<file path="src/rtl/hc283_seq_adder_if.sv">
// Handshake and operand/result bundle for the slice-serial add/subtract unit.
interface hc283_seq_adder_if #(
    parameter int WIDTH = 16
);
    logic             start;
    logic             sub;
    logic             cin;
    logic [WIDTH-1:0] inA;
    logic [WIDTH-1:0] inB;
    logic [WIDTH-1:0] out;
    logic             cout;
    logic             ovf;
    logic             zero;
    logic             busy;
    logic             done;

    modport master (
        output start, sub, cin, inA, inB,
        input  out, cout, ovf, zero, busy, done
    );

    modport slave (
        input  start, sub, cin, inA, inB,
        output out, cout, ovf, zero, busy, done
    );
endinterface

</file>
<file path="src/rtl/hc283_seq_adder.sv">
// Wide add/subtract built from one SLICE-bit adder reused per clock,
// with the carry rippled between slices through a register.
module hc283_seq_adder #(
    parameter int WIDTH = 16,
    parameter int SLICE = 4
) (
    input logic              clk,
    input logic              rst,
    hc283_seq_adder_if.slave bus
);
    localparam int NS = WIDTH / SLICE;
    localparam int IW = (NS > 1) ? $clog2(NS) : 1;
    localparam int SW = SLICE + 1;
    localparam logic [WIDTH-1:0] MASK = WIDTH'({SLICE{1'b1}});

    typedef enum logic [1:0] {IDLE, RUN, DONE} state_t;

    state_t           state_q, state_d;
    logic [WIDTH-1:0] a_q, a_d, b_q, b_d, out_q, out_d;
    logic [IW-1:0]    idx_q, idx_d;
    logic             carry_q, carry_d;
    logic             cout_q, cout_d, ovf_q, ovf_d, zero_q, zero_d;
    logic             busy_q, busy_d, done_q, done_d;

    logic [31:0]      off;
    logic [SLICE-1:0] a_sl, b_sl, s_sl;
    logic             c_sl, c_into_msb, last;

    always_comb begin
        off  = 32'(idx_q) * 32'(SLICE);
        a_sl = SLICE'(a_q >> off);
        b_sl = SLICE'(b_q >> off);
        {c_sl, s_sl} = {1'b0, a_sl} + {1'b0, b_sl} + SW'(carry_q);
        // Sum bit is a^b^carry_in, so the carry into the top bit falls out of it.
        c_into_msb = a_sl[SLICE-1] ^ b_sl[SLICE-1] ^ s_sl[SLICE-1];
        last = (idx_q == IW'(NS - 1));

        state_d = state_q;
        a_d     = a_q;
        b_d     = b_q;
        out_d   = out_q;
        idx_d   = idx_q;
        carry_d = carry_q;
        cout_d  = cout_q;
        ovf_d   = ovf_q;
        zero_d  = zero_q;
        busy_d  = 1'b0;
        done_d  = 1'b0;

        unique case (state_q)
            IDLE, DONE: begin
                if (bus.start) begin
                    a_d     = bus.inA;
                    b_d     = bus.sub ? ~bus.inB : bus.inB;
                    carry_d = bus.sub ? ~bus.cin : bus.cin;
                    idx_d   = '0;
                    state_d = RUN;
                    busy_d  = 1'b1;
                end else begin
                    state_d = IDLE;
                end
            end
            RUN: begin
                out_d   = (out_q & ~(MASK << off)) | (WIDTH'(s_sl) << off);
                carry_d = c_sl;
                idx_d   = idx_q + 1'b1;
                busy_d  = 1'b1;
                if (last) begin
                    state_d = DONE;
                    busy_d  = 1'b0;
                    done_d  = 1'b1;
                    cout_d  = c_sl;
                    ovf_d   = c_sl ^ c_into_msb;
                    zero_d  = (out_d == '0);
                end
            end
            default: state_d = IDLE;
        endcase
    end

    always_ff @(posedge clk or posedge rst) begin
        if (rst) begin
            state_q <= IDLE;
            a_q     <= '0;
            b_q     <= '0;
            out_q   <= '0;
            idx_q   <= '0;
            carry_q <= 1'b0;
            cout_q  <= 1'b0;
            ovf_q   <= 1'b0;
            zero_q  <= 1'b0;
            busy_q  <= 1'b0;
            done_q  <= 1'b0;
        end else begin
            state_q <= state_d;
            a_q     <= a_d;
            b_q     <= b_d;
            out_q   <= out_d;
            idx_q   <= idx_d;
            carry_q <= carry_d;
            cout_q  <= cout_d;
            ovf_q   <= ovf_d;
            zero_q  <= zero_d;
            busy_q  <= busy_d;
            done_q  <= done_d;
        end
    end

    assign bus.out  = out_q;
    assign bus.cout = cout_q;
    assign bus.ovf  = ovf_q;
    assign bus.zero = zero_q;
    assign bus.busy = busy_q;
    assign bus.done = done_q;
endmodule

</file>
<file path="src/flat_wrapper.sv">
// flat-port wrapper written by rule: the top's interface ports become plain ports
module hc283_seq_adder_flat 
#(
    parameter int WIDTH = 16,
    parameter int SLICE = 4
)
  (clk, rst, bus_start, bus_sub, bus_cin, bus_inA, bus_inB, bus_out, bus_cout, bus_ovf, bus_zero, bus_busy, bus_done);
  hc283_seq_adder_if #(.WIDTH(WIDTH)) bus_i ();
  input logic clk;
  input logic rst;
  input wire logic [$bits(bus_i.start)-1:0] bus_start;
  input wire logic [$bits(bus_i.sub)-1:0] bus_sub;
  input wire logic [$bits(bus_i.cin)-1:0] bus_cin;
  input wire logic [$bits(bus_i.inA)-1:0] bus_inA;
  input wire logic [$bits(bus_i.inB)-1:0] bus_inB;
  output wire logic [$bits(bus_i.out)-1:0] bus_out;
  output wire logic [$bits(bus_i.cout)-1:0] bus_cout;
  output wire logic [$bits(bus_i.ovf)-1:0] bus_ovf;
  output wire logic [$bits(bus_i.zero)-1:0] bus_zero;
  output wire logic [$bits(bus_i.busy)-1:0] bus_busy;
  output wire logic [$bits(bus_i.done)-1:0] bus_done;
  assign bus_i.start = bus_start;
  assign bus_i.sub = bus_sub;
  assign bus_i.cin = bus_cin;
  assign bus_i.inA = bus_inA;
  assign bus_i.inB = bus_inB;
  assign bus_out = bus_i.out;
  assign bus_cout = bus_i.cout;
  assign bus_ovf = bus_i.ovf;
  assign bus_zero = bus_i.zero;
  assign bus_busy = bus_i.busy;
  assign bus_done = bus_i.done;
  hc283_seq_adder #(.WIDTH(WIDTH), .SLICE(SLICE)) u_core (.clk(clk), .rst(rst), .bus(bus_i));
endmodule
</file>
<file path="config.mk">
export PLATFORM = ihp-sg13g2
export DESIGN_NAME = hc283_seq_adder_flat
export DESIGN_NICKNAME = d
export VERILOG_FILES = /design/src/rtl/hc283_seq_adder_if.sv /design/src/rtl/hc283_seq_adder.sv /design/src/flat_wrapper.sv
export SDC_FILE = /design/constraint.sdc
export NUM_CORES = 1
export LEC_CHECK = 0
export BUFFER_PORTS_ARGS = -buffer_cell sg13g2_buf_2
export CAP_MARGIN = 30
export CORE_MARGIN = 35
export CORE_UTILIZATION = 45
export CTS_BUF_LIST = sg13g2_buf_2 sg13g2_buf_4 sg13g2_buf_8
export CTS_CLUSTER_SIZE = 6
export DETAILED_ROUTE_END_ITERATION = 8
export PLACE_DENSITY = 0.77
export SLEW_MARGIN = 5
export SYNTH_ARGS = -nofsm -noshare
export SYNTH_HDL_FRONTEND = slang
export SYNTH_SLANG_ARGS = --single-unit
</file>
<file path="constraint.sdc">
create_clock -name clk -period 1.8 [get_ports clk]
set_input_delay 0 -clock clk [delete_from_list [all_inputs] [get_ports clk]]
set_output_delay 0 -clock clk [all_outputs]
set_load 0.02 [all_outputs]
</file>
# Word level (Yosys, flattened, before mapping)
# Index checks and enable logic that the tools add are counted.
totals:
  inputBits: 37
  register_bits: 58
op_classes:
  add_sub_neg: 3
  reduce_logical: 7
  shifts: 4
  n_eq_ne: 5
  n_bitwise: 8
  n_mux: 14
ops:
  columns: ["operator", "count"]
  rows:
  - ["$not 16->16", 2]
  - ["$shr 16x4->4", 2]
  - ["$and 16x16->16", 1]
  - ["$logic_not 16->1", 1]
  - ["$mux 16", 1]
  - ["$or 16x16->16", 1]
  - ["$shl 4x4->16", 1]
  - ["$shl 4x4->16 const A", 1]
  - ["$pmux 2 s2", 2]
  - ["$mux 1", 7]
  - ["$reduce_and 2->1", 3]
  - ["$add 4x4->5", 1]
  - ["$add 5x1->5", 1]
  - ["$eq 2x2->1 const B", 2]
  - ["$mux 2", 2]
  - ["$pmux 1 s2", 2]
  - ["$xor 1x1->1", 3]
  - ["$add 2x1->2 const B", 1]
  - ["$eq 2x1->1 const B", 1]
  - ["$logic_not 2->1", 1]
  - ["$ne 2x1->1 const B", 1]
  - ["$ne 2x2->1 const B", 1]
  - ["$reduce_bool 2->1", 1]
  - ["$reduce_or 2->1", 1]
  - ["$not 1->1", 1]

# Depth between registers and ports, before layout
# Gate-level depths: netlist of the first run.
logic_depth:
  word_depth: 6
  depth_mapped: 8
  depth_no_buf: 7

# Worst setup path before layout of the first run
# No wires, ideal clock.
synth_path:
  kind: "reg-to-reg"
  startpoint: "reg u_core.idx_q[0]"
  endpoint: "reg u_core.out_q[11] (netlist: u_core.bus.out[11])"
  arrival_ns: 1.399
  required_ns: 1.680
  setup_ns: 0.120
  period_less_slack_ns: 1.519
  path_stages_with_launch: 8
  path_buffers: 1
  path_slack_ns: 0.281
  path_cell_list: "dfrbpq_1 buf_16 mux4_1 o21ai_1 a21oi_2 o21ai_1 xnor2_1 mux2_1"
synth_via:
  elab_chain_cells: 5
synth_lines:
  columns: ["element", "line", "rtl"]
  rows:
  - ["start, declared", "hc283_seq_adder.sv:20", "logic [IW-1:0] idx_q, idx_d;"]
  - ["start signal, assigned", "hc283_seq_adder.sv:99", "idx_q <= idx_d;"]
  - ["$shr 16x4->4 (on tied branches)", "hc283_seq_adder.sv:31, hc283_seq_adder.sv:32", null]
  - ["$add 4x4->5", "hc283_seq_adder.sv:33", "{c_sl, s_sl} = {1'b0, a_sl} + {1'b0, b_sl} + SW'(carry_q);"]
  - ["$add 5x1->5", "hc283_seq_adder.sv:33", null]
  - ["$shl 4x4->16", "hc283_seq_adder.sv:64", "out_d = (out_q & ~(MASK << off)) | (WIDTH'(s_sl) << off);"]
  - ["$or 16x16->16 (*)", "hc283_seq_adder.sv:64", null]
  - ["end signal, assigned", "hc283_seq_adder.sv:98", "out_q <= out_d;"]
  - ["end, declared", "hc283_seq_adder.sv:19", "logic [WIDTH-1:0] a_q, a_d, b_q, b_d, out_q, out_d;"]
# Mark *: on every way between the ends. The rest lies on a longest branch, timed or not.
# A chain may end at the register's enable or synchronous reset.

# Worst setup path after layout of the first run
layout_path:
  startpoint: "reg u_core.idx_q[0]"
  endpoint: "reg u_core.out_q[3] (netlist: u_core.bus.out[3])"
# The elaborated chain is that of the path after synthesis.

==> qor.txt, run 1 <==
Status -> finished with violations
Failing checks -> fanout limit
Initial antenna violation count -> 0
Slew Limit Fails -> 0
Tmin final -> 1.62 ns
Syn. warnings -> 1
WP data arrival -> 1.83 ns
Slowest stage cell, crit path -> mux4_1
Fillers -> 524
CP max FO -> 7
Largest net degree at the start of global routing -> 17
Starting Density -> 47.0%
Mean cell area of the mapped netlist -> 21.6 um2
Remaining global-route overflow -> 0
GRT Total Usage -> 4.53%
Gp weighted congestion -> 0.523
Drt wl/cell -> 28.1 um
RSZ-0062 raised after global routing -> false
Io pins -> 58
Post-DP Area -> 5670 um2
Clk sink count -> 58
Worst-path cell chain -> mux4_1 > a22oi_1 > a21oi_2 > o21ai_1 > xnor2_1 > buf_2 > mux2_1
Mapped Cells -> 235
# diodes -> 0
Area Overhead vs Synth -> 31.6%
TritonCTS Buffers -> 17
Top cell type's share of synthesized area -> 55.9%
Final hold vios -> 0
Wire length of the first global-routing pass -> 15500 um
Final WL -> 10300 um
Post-DP HPWL -> 7850 um
Worst vdd ir -> 8.50 mV
Crit. End Element -> flop
Top cells by count, synth -> dfrbpq_1 (58), mux2_1 (33), nand2_1 (27), o21ai_1 (25), xnor2_1 (20)
Ratio of cells with drive above 1 in the final layout -> 21.0%
Worst Skew -> 0.00517 ns
CP peak stage delay -> 0.33 ns
CP bufs+invs -> 1
Via Count -> 2110
Final Cycle Share -> 90.1%
Max-fanout violation count -> 1
Critical path required time -> 2.01 ns
Final net count -> 400
Post-DRT Antenna Nets -> 0
Crit-path leading delay family -> compound AO/OA/AOI/OAI gates
Drt drc -> 0
Initial DRC Count -> 63
Design Area, Final -> 6700 um2
Yosys top cell by area -> dfrbpq_1
Setup tns final -> 0 ns
IO buf count -> 57
Fin Hold WS -> 0.0347 ns
Pin slew with the least headroom to its limit -> 0.368 ns
WS Path Type -> flop to flop
Slew margin rel. -> 85.3%
Tap cells -> 0
DIE AREA -> 31100 um2
Core area -> 10800 um2
Clock Tree Buf Depth -> 2
Static leakage -> 315 nW
CTS H-tree depth -> 4
Pwr/cell area -> 939 nW/um2
Seq/Total Area, Yosys -> 55.9%
Max-Cap Viols -> 0
Die Ht -> 176 um
Register clock-pin slew on the reported worst setup and hold paths -> 0.03 ns
# setup viols final -> 0
Die W -> 176 um
Clk Latency, worst-skew pair -> 0.33 ns
Count leader, synth -> dfrbpq_1
Netlist Area Pre-Place -> 5090 um2
Clk Tree Root Cell -> buf_4
Post-synth net total -> 272
HP Class -> input pin to flop
#FFs+latches synth -> 58
CTS tree -> built
Via/cell ratio -> 5.75
Fmax achieved -> 616 MHz
DRT Pass-1 Iters -> 4
Number of global-route vias before repair -> 2261
Synth Flop Type -> dfrbpq_1
Largest cells by area after synthesis -> dfrbpq_1 (56%), mux2_1 (12%), mux4_1 (6.0%)
Netlist cell types -> 26
Std cell rows -> 27
Worst setup SP type -> flop
-- worst min-delay path: cells and delay by family --
family,cells,cell delay (ns)
AO/OA/AOI/OAI,2,0.12
buffers and inverters,1,0.09
XOR/XNOR,1,0.09
AND/OR/NAND/NOR,1,0.03
-- cells by family after synthesis --
family | share of synthesized area, %
XOR/XNOR | 6.85
multiplexers | 17.8
buffers and inverters | 3.07
flip-flops | 55.9
AO/OA/AOI/OAI | 6.49
AND/OR/NAND/NOR | 9.95
-- layer usage --
layer	wire (um)	vias up	GRT usage, %
Metal5	7	-	0
Metal4	74	2	0
Metal3	4810	20	7.78
Metal2	5440	947	10.6
Metal1	-	1141	-
-- power by group --
group	internal [mW]	switching (mW)
logic	1.16	1.18
clock network	0.678	0.369
registers	2.63	0.271
total	4.47	1.82
-- cell usage in the layout (no fill, tap or decap), drive strengths merged --
master	n
o21ai	25
nor3	6
xnor2	20
and4	1
and3	1
a22oi	2
nand4	2
nand2	27
dfrbpq	58
nand2b	3
nor4	3
mux4	8
nor2	4
a21oi	7
inv	10
nand3	3
and2	2
dlygate4sd3	36
buf	103
xor2	4
mux2	33
nor2b	3
a21o	1
or2	5
-- through the flow --
stage / setup slack (ns) / std cells / utilization, % / total power, mW
detailed placement: 0.0466 / 307 / 52.4 / 5.16
global placement: 0.148 / 307 / 52.4 / 5.10
CTS: 0.00887 / 366 / 61.7 / 6.28
floorplan: 0.281 / 235 / - / 4.55
global route: 0.0747 / 367 / 61.8 / 6.61
finish: 0.178 / 367 / 61.8 / 6.29
-- layout make-up --
class | instances | area [um2] | area share (%)
Sequential cell | 58 | 2840 | 42.5
Timing Repair Buffer | 122 | 1320 | 19.7
Multi-Input combinational cell | 160 | 2090 | 31.2
Clock buffer | 17 | 392 | 5.85
Inverter | 4 | 21.8 | 0.325
Clock inverter | 6 | 32.7 | 0.488
-- flip-flops by register name, summed over array words and instances (netlist names), 2 cells and up --
signal and flops:
u_core.a_q 16, u_core.b_q 16, u_core.bus.out 16, u_core.idx_q 2, u_core.state_q 2
-- final timing paths --
path	start	to	slack (ns)	depth (start not counted)
max in group asynchronous	rst	u_core.bus.out[3]	0.97	5
worst min register to register	u_core.b_q[1]	u_core.b_q[1]	0.28	2
worst max-delay path	u_core.idx_q[0]	u_core.bus.out[3]	0.18	7
worst min-delay path	bus_sub	u_core.carry_q	0.03	5
worst max register to register	u_core.idx_q[0]	u_core.bus.out[3]	0.18	7
min in group asynchronous	rst	u_core.a_q[0]	0.33	3
-- repair_timing --
| item | 4_1_cts | 5_1_grt |
|---|---|---|
| hold endpoints to repair | 36 | 0 |
| setup buffers | 0 | 1 |
| hold buffers | 36 | 0 |
| setup endpoints to repair | 0 | 5 |
| gates resized for setup | 0 | 1 |
Note: power is estimated with default switching activity, not from simulation.
==> run 2: changes to the inputs <==
GPL_ROUTABILITY_DRIVEN = 0   (was not set)
REMOVE_ABC_BUFFERS = 1   (was not set)
==> qor.txt, run 2 (synthesis results as in run 1) <==
Status -> finished with violations
Failing checks -> fanout limit
Capture point of the worst reg-to-reg path -> u_core.bus.out[11]
Pin slew with the least headroom to its limit -> 0.386 ns
# setup viols final -> 0
DRT Pass-1 Iters -> 4
Most frequent cell on the critical path -> buf_2
Post-DP HPWL -> 7950 um
Max-Cap Viols -> 0
Initial antenna violation count -> 0
CTS H-tree depth -> 4
Worst Skew -> 0.00348 ns
Most common cell after layout, fill and taps aside -> buf_2
Remaining global-route overflow -> 0
Clk Latency, worst-skew pair -> 0.33 ns
Design Area, Final -> 6740 um2
DIE AREA -> 31100 um2
Setup tns final -> 0 ns
Slew Limit Fails -> 0
Clock Tree Buf Depth -> 2
Number of global-route vias before repair -> 2262
Via Count -> 2131
Final WL -> 10300 um
GRT Total Usage -> 4.57%
Clk sink count -> 58
Post-DP Area -> 5660 um2
Post-CTS sizing -> 0
Drt wl/cell -> 27.8 um
# diodes -> 0
Largest net degree at the start of global routing -> 17
Cells on worst reg2reg path -> 8
R2R Path Start -> u_core.idx_q[0]
Area Overhead vs Synth -> 32.4%
Hold wc startpoint -> bus_sub
RSZ-0062 raised after global routing -> false
Wire length of the first global-routing pass -> 15600 um
Pwr/cell area -> 945 nW/um2
HP Class -> input pin to flop
Fmax achieved -> 599 MHz
Std cell rows -> 27
Register clock-pin slew on the reported worst setup and hold paths -> 0.03 ns
Via/cell ratio -> 5.76
Post-DRT Antenna Nets -> 0
Initial DRC Count -> 100
TritonCTS Buffers -> 17
Final net count -> 403
CP peak stage delay -> 0.36 ns
Core area -> 10800 um2
CP max FO -> 8
Die W -> 176 um
Die Ht -> 176 um
Crit-path leading delay family -> multiplexers
Max-fanout violation count -> 1
Io pins -> 58
Clk Tree Root Cell -> buf_4
Metal4 wire length -> 150 um
CTS tree -> built
Drt drc -> 0
Crit. End Element -> flop
Metal2 WL -> 5530 um
Metal3 Wirelength -> 4580 um
Slowest stage cell, crit path -> mux4_1
Worst vdd ir -> 6.91 mV
Worst-path cell chain -> mux4_1 > a22oi_1 > a21oi_2 > o21ai_1 > buf_2 > xnor2_1 > buf_2 > mux2_1
Reg2reg setup slack -> 0.13 ns
Static leakage -> 312 nW
Hold Path End -> u_core.carry_q
Final hold vios -> 0
WP data arrival -> 1.89 ns
Final Cycle Share -> 92.8%
Hold-critical path depth -> 5
Slew margin rel. -> 84.6%
WS Path Type -> flop to flop
Worst setup SP type -> flop
Tmin final -> 1.67 ns
Critical path required time -> 2.02 ns
Tap cells -> 0
IO buf count -> 57
Starting Density -> 47.0%
Ratio of cells with drive above 1 in the final layout -> 20.8%
Most frequent cells in the layout -> buf_2 (59), dfrbpq_1 (58), dlygate4sd3_1 (38), mux2_1 (33), buf_1 (28)
CP bufs+invs -> 2
## run 2: cell types whose count changed in the layout (fill, tap and decap cells not counted)
cell           delta
buf_2             +1
dfrbpq_1          +1
dfrbpq_2          -1
dlygate4sd3_1     +2
## run 2: routing by layer
layer | GRT usage, % | part of all wire [%]
Metal2 | 11.3 | 54
Metal3 | 7.34 | 45
Metal4 | 0 | 1.5
Metal5 | 0 | 0.19
## run 2: worst max-delay path by stage
stage / startpoint / end / depth (start not counted)
3_3_place_gp: u_core.idx_q[0] / u_core.bus.out[11] / 6
5_1_grt: u_core.idx_q[0] / u_core.bus.zero / 7
3_5_place_dp: u_core.idx_q[0] / u_core.bus.out[11] / 6
4_1_cts: u_core.idx_q[0] / u_core.bus.out[11] / 6
2_1_floorplan: u_core.idx_q[0] / u_core.bus.out[11] / 6
6_report: u_core.idx_q[0] / u_core.bus.out[11] / 8
## run 2: area by class of cell
cell class                 instances  area (um2)
fill                             517        4090
timing repair buffer             125        1360
multi-input combinational        160        2090
sequential                        58        2840
clock inverter                     6        32.7
clock buffer                      17         392
inverter                           4        21.8
## run 2: what timing repair did
| item | CTS | global route |
|---|---|---|
| setup endpoints to repair | 0 | 5 |
| hold buffers | 38 | 0 |
| setup buffers | 0 | 3 |
| endpoints found under the hold margin | 37 | 0 |
## run 2: where the power goes
group          internal [mW]  switching (mW)
sequential              2.63           0.279
combinational           1.19            1.21
clock                  0.678           0.373
## run 2: stage by stage
stage	cells	worst slack, ns	hold WS [ns]	util [%]	power (mW)
6_report	370	0.130	0.0463	62.2	6.36
5_1_grt	370	0.0329	0.0540	62.2	6.68
4_1_cts	367	0.0141	0.0403	62.0	6.30
3_5_place_dp	306	0.0154	0.191	52.3	5.18
3_3_place_gp	306	0.154	0.190	52.3	5.12
2_1_floorplan	222	0.0187	0.129	-	4.48
## run 2: worst min-delay path: cells and delay by family
family | cells | cell delay [ns]
and+or+nand+nor | 1 | 0.03
buffers and inverters | 1 | 0.11
AOI/OAI and AO/OA | 2 | 0.11
xor gates and xnor gates | 1 | 0.09
==> run 3: changes to the inputs <==
PLACE_DENSITY = not set   (was 0.77)
PLACE_DENSITY_LB_ADDON = 0.25   (was not set)
==> qor.txt, run 3 (synthesis results as in run 1) <==
Metal3 Wirelength -> 4710 um
Initial antenna violation count -> 0
Core area -> 10800 um2
Slew margin rel. -> 85.4%
Static leakage -> 311 nW
DP Cell Count -> 310
CTS H-tree depth -> 4
Slew Limit Fails -> 0
Final WL -> 10400 um
DIE AREA -> 31100 um2
Post-DP HPWL -> 7870 um
Crit. End Element -> flop
Max-fanout violation count -> 1
Post-DP Area -> 5700 um2
Ratio of cells with drive above 1 in the final layout -> 20.9%
Wire length of the first global-routing pass -> 15700 um
TritonCTS Buffers -> 17
Fmax achieved -> 616 MHz
IO buf count -> 57
Final net count -> 406
Std cell rows -> 27
Metal4 wire length -> 94 um
Status -> finished with violations
Final Cycle Share -> 90.3%
Die Ht -> 176 um
RSZ-0062 raised after global routing -> false
Clk Latency, worst-skew pair -> 0.33 ns
Drt drc -> 0
Cells on worst reg2reg path -> 7
HP Class -> input pin to flop
Metal2 WL -> 5580 um
Multi-input gate area -> 2090 um2
WP data arrival -> 1.83 ns
Clock Tree Buf Depth -> 2
Area Overhead vs Synth -> 32.7%
Io pins -> 58
Worst setup SP type -> flop
Post-DRT Antenna Nets -> 0
Fillers -> 527
Cell Count, Final, Fillers Out -> 373
Drt wl/cell -> 27.9 um
Number of global-route vias before repair -> 2261
Setup tns final -> 0 ns
DRT Pass-1 Iters -> 4
Register clock-pin slew on the reported worst setup and hold paths -> 0.03 ns
Most common cell after layout, fill and taps aside -> buf_2
Critical path required time -> 2.00 ns
Most frequent cells in the layout -> buf_2 (60), dfrbpq_1 (58), dlygate4sd3_1 (37), mux2_1 (33), buf_1 (31)
Pre-CTS setup slack -> 0.0612 ns
Remaining global-route overflow -> 0
# setup viols final -> 0
Pin slew with the least headroom to its limit -> 0.366 ns
Initial DRC Count -> 68
Reg2reg setup slack -> 0.18 ns
R2R Path Start -> u_core.idx_q[0]
Storage element area -> 2840 um2
Die W -> 176 um
Crit path to -> u_core.bus.zero
Tmin final -> 1.62 ns
Failing checks -> fanout limit
Tap cells -> 0
Capture point of the worst reg-to-reg path -> u_core.bus.zero
GRT Total Usage -> 4.63%
Via/cell ratio -> 5.61
WS Path Type -> flop to flop
Hold wc startpoint -> bus_sub
Final hold vios -> 0
Power, Total -> 6.39 mW
Via Count -> 2093
CP max FO -> 8
Design Area, Final -> 6750 um2
Max-Cap Viols -> 0
CTS tree -> built
Post-route setup slack -> 0.175 ns
Starting Density -> 47.0%
Worst Skew -> 0.00409 ns
Largest net degree at the start of global routing -> 17
Crit path from -> u_core.idx_q[0]
Clk sink count -> 58
Pwr/cell area -> 947 nW/um2
Clk Tree Root Cell -> buf_4
Worst vdd ir -> 8.17 mV
# diodes -> 0
==> run 3: changes by cell type in the layout (fill, tap and decap cells not counted) <==
cell	delta
buf_2	+1
buf_1	+3
dlygate4sd3_1	-1
==> run 3: stage by stage <==
stage	hold slack (ns)	util, %
after CTS	0.000628	62.1
after detailed placement	0.190	52.6
after global placement	0.189	52.6
final	0.0117	62.3
after floorplan	0.129	-
after global routing	0.0277	62.3
==> run 3: layer usage <==
layer | vias to the layer above | track usage [%] | share of wire, %
Metal5 | - | 0 | 0.20
Metal4 | 2 | 0 | 0.90
Metal3 | 17 | 7.56 | 45
Metal2 | 921 | 11.4 | 54
Metal1 | 1153 | - | -
==> run 3: timing repair <==
action	in CTS	in global routing
resized for setup	0	0
endpoints found under the setup margin	0	5
hold endpoints to repair	35	0
hold buffers	37	0
setup buffers	0	3
==> run 3: worst max-delay path, cell delays in order, from the launching register on <==
cell and delay, ns:
dfrbpq_1 0.32, buf_1 0.19, mux4_1 0.29, xor2_1 0.25, or2_1 0.14, mux2_1 0.09, nand4_1 0.12, o21ai_1 0.10
==> run 3: final cells by class <==
cell class / instances / share of cell area (%)
timing repair buffer: 128 / 20.3
clock inverter: 6 / 0.484
clock buffer: 17 / 5.81
multi-input combinational: 160 / 30.9
sequential: 58 / 42.1
inverter: 4 / 0.323
==> run 3: worst min path at each step <==
stage	endpoint	slack, ns	cells past startpoint
2_1_floorplan	u_core.a_q[4]	0.13	1
3_3_place_gp	u_core.a_q[4]	0.19	2
3_5_place_dp	u_core.a_q[6]	0.19	2
4_1_cts	u_core.carry_q	0.0006	5
5_1_grt	u_core.b_q[11]	0.03	2
6_report	u_core.carry_q	0.01	5
==> run 3: power breakdown <==
part           total, mW  switching [mW]  internal (mW)
clock network       1.04           0.366          0.678
logic               2.42            1.19           1.23
registers           2.92           0.292           2.63
total               6.39            1.85           4.54
